### config.mk
export PLATFORM = asap7
export DESIGN_NAME = wbm_rr_arbiter
export DESIGN_NICKNAME = d
export VERILOG_FILES = /design/src/rtl/wbm_rr_arbiter.sv
export SDC_FILE = /design/constraint.sdc
export NUM_CORES = 1
export LEC_CHECK = 0
export BUFFER_PORTS_ARGS = -buffer_cell BUFx2_ASAP7_75t_R
export CAP_MARGIN = 5
export CORE_ASPECT_RATIO = 0.75
export CORE_MARGIN = 0.75
export CORE_UTILIZATION = 36
export CORNER = TC
export CTS_CLUSTER_SIZE = 28
export DETAILED_ROUTE_END_ITERATION = 10
export PLACE_DENSITY = 0.91
export SETUP_SLACK_MARGIN = 5.0
export SLEW_MARGIN = 40
export SYNTH_ARGS = -nofsm -noshare
export SYNTH_HDL_FRONTEND = slang
export SYNTH_SLANG_ARGS = --single-unit
### constraint.sdc
# times in ps, capacitances in fF
create_clock -name clk_i -period 245 [get_ports clk_i]
set_input_delay 24.5 -clock clk_i [delete_from_list [all_inputs] [get_ports clk_i]]
set_output_delay 24.5 -clock clk_i [all_outputs]
set_load 1 [all_outputs]
### src/rtl/wbm_rr_arbiter.sv
// Round-robin WISHBONE arbiter: one target shared by NUM_MASTERS initiators,
// grant held for a whole CYC, watchdog forces ERR on unanswered strobes.
module wbm_rr_arbiter #(
  parameter int NUM_MASTERS   = 4,
  parameter int ADDRESS_WIDTH = 16,
  parameter int DATA_WIDTH    = 32,
  parameter int TIMEOUT       = 255
) (
  input  logic                                  clk_i,
  input  logic                                  rst_i,
  input  logic [NUM_MASTERS-1:0]                m_cyc_i,
  input  logic [NUM_MASTERS-1:0]                m_stb_i,
  input  logic [NUM_MASTERS-1:0]                m_we_i,
  input  logic [NUM_MASTERS*ADDRESS_WIDTH-1:0]  m_adr_i,
  input  logic [NUM_MASTERS*DATA_WIDTH-1:0]     m_dat_i,
  input  logic [NUM_MASTERS*DATA_WIDTH/8-1:0]   m_sel_i,
  output logic [NUM_MASTERS-1:0]                m_ack_o,
  output logic [NUM_MASTERS-1:0]                m_err_o,
  output logic [NUM_MASTERS-1:0]                m_rty_o,
  output logic [DATA_WIDTH-1:0]                 m_dat_o,
  output logic                                  s_cyc_o,
  output logic                                  s_stb_o,
  output logic                                  s_we_o,
  output logic [ADDRESS_WIDTH-1:0]              s_adr_o,
  output logic [DATA_WIDTH-1:0]                 s_dat_o,
  output logic [DATA_WIDTH/8-1:0]               s_sel_o,
  input  logic                                  s_ack_i,
  input  logic                                  s_err_i,
  input  logic                                  s_rty_i,
  input  logic [DATA_WIDTH-1:0]                 s_dat_i,
  output logic [NUM_MASTERS-1:0]                grant_o
);

  localparam int IW = $clog2(NUM_MASTERS);
  localparam int SW = DATA_WIDTH / 8;
  localparam int CW = $clog2(TIMEOUT + 1);
  localparam int WW = (CW < 8) ? 8 : ((CW > 16) ? 16 : CW);
  localparam logic [WW-1:0] WD_MAX = WW'(TIMEOUT);

  typedef enum logic {IDLE, OWNED} state_e;

  state_e                 state_q, state_d;
  logic [NUM_MASTERS-1:0] grant_q, grant_d;
  logic [IW-1:0]          last_q, last_d, pick;
  logic [WW-1:0]          wd_q, wd_d;
  logic                   owned, own_cyc, own_stb;
  logic                   term, wd_fire;

  // last_q doubles as the owner index while OWNED
  assign owned   = (state_q == OWNED);
  assign own_cyc = m_cyc_i[last_q];
  assign own_stb = m_stb_i[last_q];
  assign term    = s_ack_i | s_err_i | s_rty_i;
  assign wd_fire = (TIMEOUT > 0) && owned && own_stb
                   && !term && (wd_q == WD_MAX);

  assign s_cyc_o = owned & own_cyc;
  assign s_stb_o = owned & own_stb & ~wd_fire;
  assign s_we_o  = m_we_i[last_q];
  assign s_adr_o = m_adr_i[last_q*ADDRESS_WIDTH +: ADDRESS_WIDTH];
  assign s_dat_o = m_dat_i[last_q*DATA_WIDTH +: DATA_WIDTH];
  assign s_sel_o = m_sel_i[last_q*SW +: SW];
  assign m_dat_o = s_dat_i;
  assign grant_o = grant_q;

  always_comb begin
    m_ack_o = '0;
    m_err_o = '0;
    m_rty_o = '0;
    if (owned) begin
      m_ack_o[last_q] = s_ack_i;
      m_err_o[last_q] = s_err_i | wd_fire;
      m_rty_o[last_q] = s_rty_i;
    end
  end

  // Descending scan so the nearest requester after last_q wins
  always_comb begin
    pick = last_q;
    for (int i = NUM_MASTERS; i >= 1; i--) begin
      if (m_cyc_i[IW'((int'(last_q) + i) % NUM_MASTERS)])
        pick = IW'((int'(last_q) + i) % NUM_MASTERS);
    end
  end

  always_comb begin
    state_d = state_q;
    grant_d = grant_q;
    last_d  = last_q;
    wd_d    = '0;
    unique case (state_q)
      IDLE: begin
        if (|m_cyc_i) begin
          state_d       = OWNED;
          grant_d       = '0;
          grant_d[pick] = 1'b1;
          last_d        = pick;
        end
      end
      OWNED: begin
        if (!own_cyc) begin
          state_d = IDLE;
          grant_d = '0;
        end else if (own_stb && !term && !wd_fire
                     && wd_q != WD_MAX) begin
          wd_d = wd_q + WW'(1);
        end
      end
      default: ;
    endcase
  end

  always_ff @(posedge clk_i) begin
    if (rst_i) begin
      state_q <= IDLE;
      grant_q <= '0;
      last_q  <= IW'(NUM_MASTERS - 1);
      wd_q    <= '0;
    end else begin
      state_q <= state_d;
      grant_q <= grant_d;
      last_q  <= last_d;
      wd_q    <= wd_d;
    end
  end

endmodule

==> reports/metrics.cfg, run 1 <==
[worst_setup_path]
critPathLaunchType = register
ff2ff_setup_slack_ps = -37
cp.required_ps = 221
cp_slowest_cell = DFFHQNx3
crit_buf_inv = 2
cp_cell_sequence = BUFx12f, NAND2x1, OA211x2, OR4x1, OA21x2, NOR3x1, BUFx3
critPathMaxStageDelay_ps = 71
path_delay_family = compound AO/OA/AOI/OAI gates
path_class = reg -> out
worstPathArrival_ps = 304
cp_max_fo = 10
cp-end-kind = output pin

[die]
std_cell_rows = 36
die_w_um = 14.86
coreArea_um2 = 129.6
start_util = 0.3717
die_y_um = 11.52
die_area_um2 = 171.2
io_pins = 360

[place]
io_buffers = 295
place_hpwl_um = 1328
dp_slack_ps = -29.06
dp_cells = 844
dpl-instance-area_um2 = 70.44
gp_congestion = 0.5858

[synth]
ys_seq_elements = 15
synth_area_um2 = 48.19
seq_area_frac_synth = 0.09077
ys_types = 26
syn_area_per_cell_um2 = 0.09412
synth_nets = 769
yosysWarnings = 1
synthCells = 512

[route]
drt-total-wl_um = 1617
avgRoutedWirePerCell_um = 1.885
drtIter0Drc = 116
dr.pass1.iters = 4
vias_per_cell = 6.513
vias = 5588
antenna_left = 0
drc = 0

[timing]
rsz0062_at_grt = yes
maxSlewViolCount = 0
min_period_ps = 328.3
min_period_over_period = 1.340
layout_setup_ws_ps = -83.30
fin_skew_ps = 1.902
max_freq_mhz = 3046
hold_viol_final = 0
setup_viol = 81
worstMarginPinSlew_ps = 57.81
slew_headroom = 0.8193

[status]
violations = setup timing
status = finished, violations left

[power_and_ir_drop]
power-per-cell-area_nw_per_um2 = 9386
p_total_uw = 689.8
cellLeakagePower_nw = 74.36
ir_worst_vdd_v = 0.002657

[job]
cap_violations = 0

[grt]
grt_pass1_vias = 5509
grt_max_degree = 34
gr-total-overflow = 0
grt_util_all_layers = 0.1091
grt_pass1_wl_um = 2515

[layout]
nets = 1044
fin_util = 0.5669
final_layout_size_suffix_gt1_frac = 0.7532
multi_input_area_um2 = 37.94
n_fill_cell = 668
stdcell_count = 858
register_area_um2 = 4.418
insertedDiodeCount = 0
syn_to_final_growth_pct = 52.53
final_area_um2 = 73.50

[cts]
cts.sinks = 15
hold_buffers = 0
cts.path.max_buffers = 2
numCtsBuffers = 3
clock_latency_ps = 50
clkSlewWorstSetupHoldPaths_ps = 19
h-tree-depth = 1
root_buffer = BUFx4
cts_tree = built

[hold_path]
hold_class = in -> reg

==> Yosys cell counts <==
cell / instances / area [um2]
OA21x2: 56 / 5.715
BUFx3: 4 / 0.3499
AND2x2: 117 / 10.24
OR4x1: 2 / 0.2041
AND3x4: 1 / 0.2041
NOR3x1: 3 / 0.4811
NAND2x1: 12 / 1.050
AO22x1: 2 / 0.2624
INVx1: 13 / 0.5686
BUFx2: 68 / 4.957
OR3x1: 5 / 0.4374
OR5x1: 1 / 0.1166
XOR2x2: 1 / 0.1604
AO32x1: 4 / 0.4666
OAI21x1: 1 / 0.1166
NOR2x1: 10 / 0.8748
AND4x2: 1 / 0.1166
AO21x1: 112 / 9.798
AO221x1: 2 / 0.2916
AND3x1: 17 / 1.487
BUFx6f: 1 / 0.1458
INVx2: 2 / 0.1166
OA211x2: 4 / 0.4666
DFFHQNx1: 15 / 4.374
OR2x2: 57 / 4.986
AOI221x1: 1 / 0.2041
==> state kept, by name, indices dropped and copies added (netlist names) <==
signal   cells
last_q       2
wd_q         8
grant_o      4
owned        1
==> cell usage in the layout (no fill, tap or decap), types with 5 or more instances in the layout <==
| cell type | instances |
|---|---|
| OR2x2 | 57 |
| OA21x2 | 56 |
| AO21x1 | 112 |
| BUFx3 | 37 |
| DFFHQNx1 | 13 |
| BUFx12f | 8 |
| AND2x2 | 114 |
| BUFx2 | 290 |
| AND3x1 | 17 |
| NOR2x1 | 9 |
| BUFx6f | 7 |
| INVx1 | 12 |
| OR3x1 | 5 |
| NAND2x1 | 12 |
==> final timing paths <==
kind         depth (start not counted)                      end              startpoint
max                                  7               m_err_o[2]  last_q[1]$_SDFFE_PP1P_
max reg2reg                          9  grant_o[3]$_SDFFE_PP0P_  last_q[0]$_SDFFE_PP1P_
min                                  2   last_q[0]$_SDFFE_PP1P_                   rst_i
min reg2reg                          2       wd_q[7]$_SDFF_PP0_      wd_q[7]$_SDFF_PP0_
==> cell type report <==
cell class	count	share of cell area
clock buffer	4	0.005158
timing repair buffer	343	0.3761
tap	72	0.02857
inverter	15	0.01389
sequential	15	0.06011
multi-input combinational	409	0.5162
==> layer usage <==
| metal | global-route usage | routed length, um | vias up |
|---|---|---|---|
| M1 | - | - | 2232 |
| M2 | 0.2179 | 531 | 2670 |
| M3 | 0.2088 | 692 | 452 |
| M4 | 0.05386 | 251 | 176 |
| M5 | 0.03806 | 106 | 50 |
| M6 | 0.02581 | 35 | 8 |
| M7 | 0 | 0 | - |
==> metrics by stage <==
step	setup TNS [ps]	hold WS [ps]
2_1_floorplan	-72.21	30.23
3_3_place_gp	-1096	49.02
3_5_place_dp	-1193	49.02
4_1_cts	-4456	0.05386
5_1_grt	-5259	0.01323
6_report	-4695	0.3639
==> power by group <==
part           switching (mW)  total, mW  internal [mW]
combinational           0.209      0.558          0.349
clock                  0.0232     0.0493         0.0261
sequential            0.00400     0.0829         0.0789
==> what timing repair did <==
action | 4_1_cts | 5_1_grt
setup buffers | 9 | 2
cloned | 0 | 1
hold endpoints to repair | 0 | 0
endpoints found under the setup margin | 81 | 82
pin swaps | 14 | 8
resized for setup | 33 | 7
==> cells by family after synthesis <==
group | synth area share
XOR/XNOR | 0.003328
buffers and inverters | 0.1274
AO/OA/AOI/OAI | 0.3595
flip-flops | 0.09077
AND/OR/NAND/NOR | 0.4191
(Power assumes the default switching activity.)
==> run 2, diff against run 1 <==
--- a/config.mk
+++ b/config.mk
@@ -15,2 +15,4 @@
 export DETAILED_ROUTE_END_ITERATION = 10
+export GPL_ROUTABILITY_DRIVEN = 0
+export GPL_TIMING_DRIVEN = 1
 export PLACE_DENSITY = 0.91
==> constraint.sdc (replaced) <==
# times in ps, capacitances in fF
create_clock -name clk_i -period 245 [get_ports clk_i]
set_input_delay 0 -clock clk_i [delete_from_list [all_inputs] [get_ports clk_i]]
set_output_delay 0 -clock clk_i [all_outputs]
set_load 1 [all_outputs]
==> reports/metrics.cfg, run 2 (synthesized netlist as in run 1, its figures left out) <==
[die]
die_area_um2 = 171.2
std_cell_rows = 36
die_w_um = 14.86
coreArea_um2 = 129.6
start_util = 0.3717
io_pins = 360
die_y_um = 11.52

[cts]
numCtsBuffers = 3
h-tree-depth = 1
cts_tree = built
clock_latency_ps = 50
root_buffer = BUFx4
cts.path.max_buffers = 2
cts.sinks = 15
clkSlewWorstSetupHoldPaths_ps = 20

[layout]
final_layout_size_suffix_gt1_frac = 0.7570
stdcell_count = 862
insertedDiodeCount = 0
largest_reg_flops = 8
syn_to_final_growth_pct = 54.58
nets = 1048
final_common_cell = BUFx2
layout_common_cells = 281 x BUFx2, 113 x AND2x2, 112 x AO21x1
largest-register = wd_q

[timing]
worstMarginPinSlew_ps = 92.21
fin_skew_ps = 2.400
slew_headroom = 0.7118
max_freq_mhz = 3239
fin_hold_ws_ps = -1.122
min_period_over_period = 1.260
setup_viol = 81
min_period_ps = 308.7
hold_viol_final = 2
rsz0062_at_grt = yes
layout_setup_ws_ps = -63.71
maxSlewViolCount = 0

[worst_setup_path]
cp.required_ps = 245
ff2ff_setup_slack_ps = -26
reg2reg_from = last_q[1]$_SDFFE_PP1P_
rr_endpoint = grant_o[0]$_SDFFE_PP0P_
path_class = reg -> out
cp-end-kind = output pin
critPathLaunchType = register
cp_max_fo = 5
worstPathArrival_ps = 309
reg2reg_depth = 8

[route]
vias = 5716
dr.pass1.iters = 4
drc = 0
drt-total-wl_um = 1691
antenna_left = 0
drtIter0Drc = 148
avgRoutedWirePerCell_um = 1.962
vias_per_cell = 6.631

[place]
io_buffers = 295
dp_cells = 834
place_hpwl_um = 1283

[power_and_ir_drop]
power-per-cell-area_nw_per_um2 = 9538
cellLeakagePower_nw = 76.84
ir_worst_vdd_v = 0.003504

[grt]
gr-total-overflow = 0
m3_usage = 0.2061
busiest_layer = M2
grt_pass1_vias = 5655
grt_max_degree = 35
use_m4 = 0.06504
use_m2 = 0.2372
grt_pass1_wl_um = 2603
grt_util_all_layers = 0.1139

[job]
cap_violations = 0

[status]
status = finished, violations left
violations = hold timing, setup timing

[hold_path]
hold_start = rst_i
min_path_cells = 4
min_to = grant_o[3]$_SDFFE_PP0P_
hold_class = in -> reg

==> run 2: worst max-delay path, stage by stage (launching register included) <==
cell	delay (ps)
DFFHQNx3	71
BUFx6f	25
NAND2x1	9
OA211x2	36
OR4x1	40
OA21x2	36
NOR3x1	17
BUFx3	22
==> run 2: through the flow <==
step                power (mW)  area [um2]    util  worst slack [ps]  setup TNS, ps
finish                  0.7105       74.49  0.5746            -63.71          -3418
global route            0.7370       74.49  0.5746            -67.42          -3956
CTS                     0.7002       73.79  0.5692            -57.14          -3379
detailed placement      0.5961       69.37  0.5351            -6.279         -76.42
global placement        0.5925       69.37  0.5351            -2.479         -25.23
floorplan               0.4493       48.25       -             2.649              0
==> run 2: what timing repair did <==
| item | CTS | global route |
|---|---|---|
| pin swaps | 23 | 9 |
| cloned | 8 | 2 |
| endpoints found under the setup margin | 73 | 81 |
| hold buffers | 2 | 0 |
| endpoints found under the hold margin | 5 | 0 |
| setup buffers | 8 | 5 |
| resized for setup | 61 | 5 |
==> run 2: area by class of cell <==
type	count	area [um2]
clock buffers	4	0.3791
fillers	674	55.16
inverters	15	0.8456
multi-input cells	409	38.05
flip-flops and latches	15	4.418
well taps	72	2.100
repair buffers	346	28.58
repair inverters	1	0.1166
==> run 2: worst max path at each step <==
stage,from,endpoint,slack (ps),cells after the start
6_report,last_q[1]$_SDFFE_PP1P_,m_err_o[2],-64,7
5_1_grt,last_q[1]$_SDFFE_PP1P_,m_err_o[2],-67,7
2_1_floorplan,last_q[0]$_SDFFE_PP1P_,wd_q[2]$_SDFF_PP0_,3,7
3_3_place_gp,last_q[1]$_SDFFE_PP1P_,m_err_o[3],-2,7
4_1_cts,last_q[1]$_SDFFE_PP1P_,m_err_o[0],-57,7
3_5_place_dp,last_q[1]$_SDFFE_PP1P_,grant_o[0]$_SDFFE_PP0P_,-6,7
==> run 2: metal layers <==
layer | vias up | routed length (um)
M1 | 2240 | -
M2 | 2713 | 545
M3 | 545 | 688
M4 | 186 | 317
M5 | 30 | 123
M6 | 2 | 16
M7 | - | 0
==> run 2: power by group <==
group	switching [mW]	internal, mW
logic	0.216	0.361
registers	0.00383	0.0788
clock network	0.0243	0.0261
total	0.244	0.466
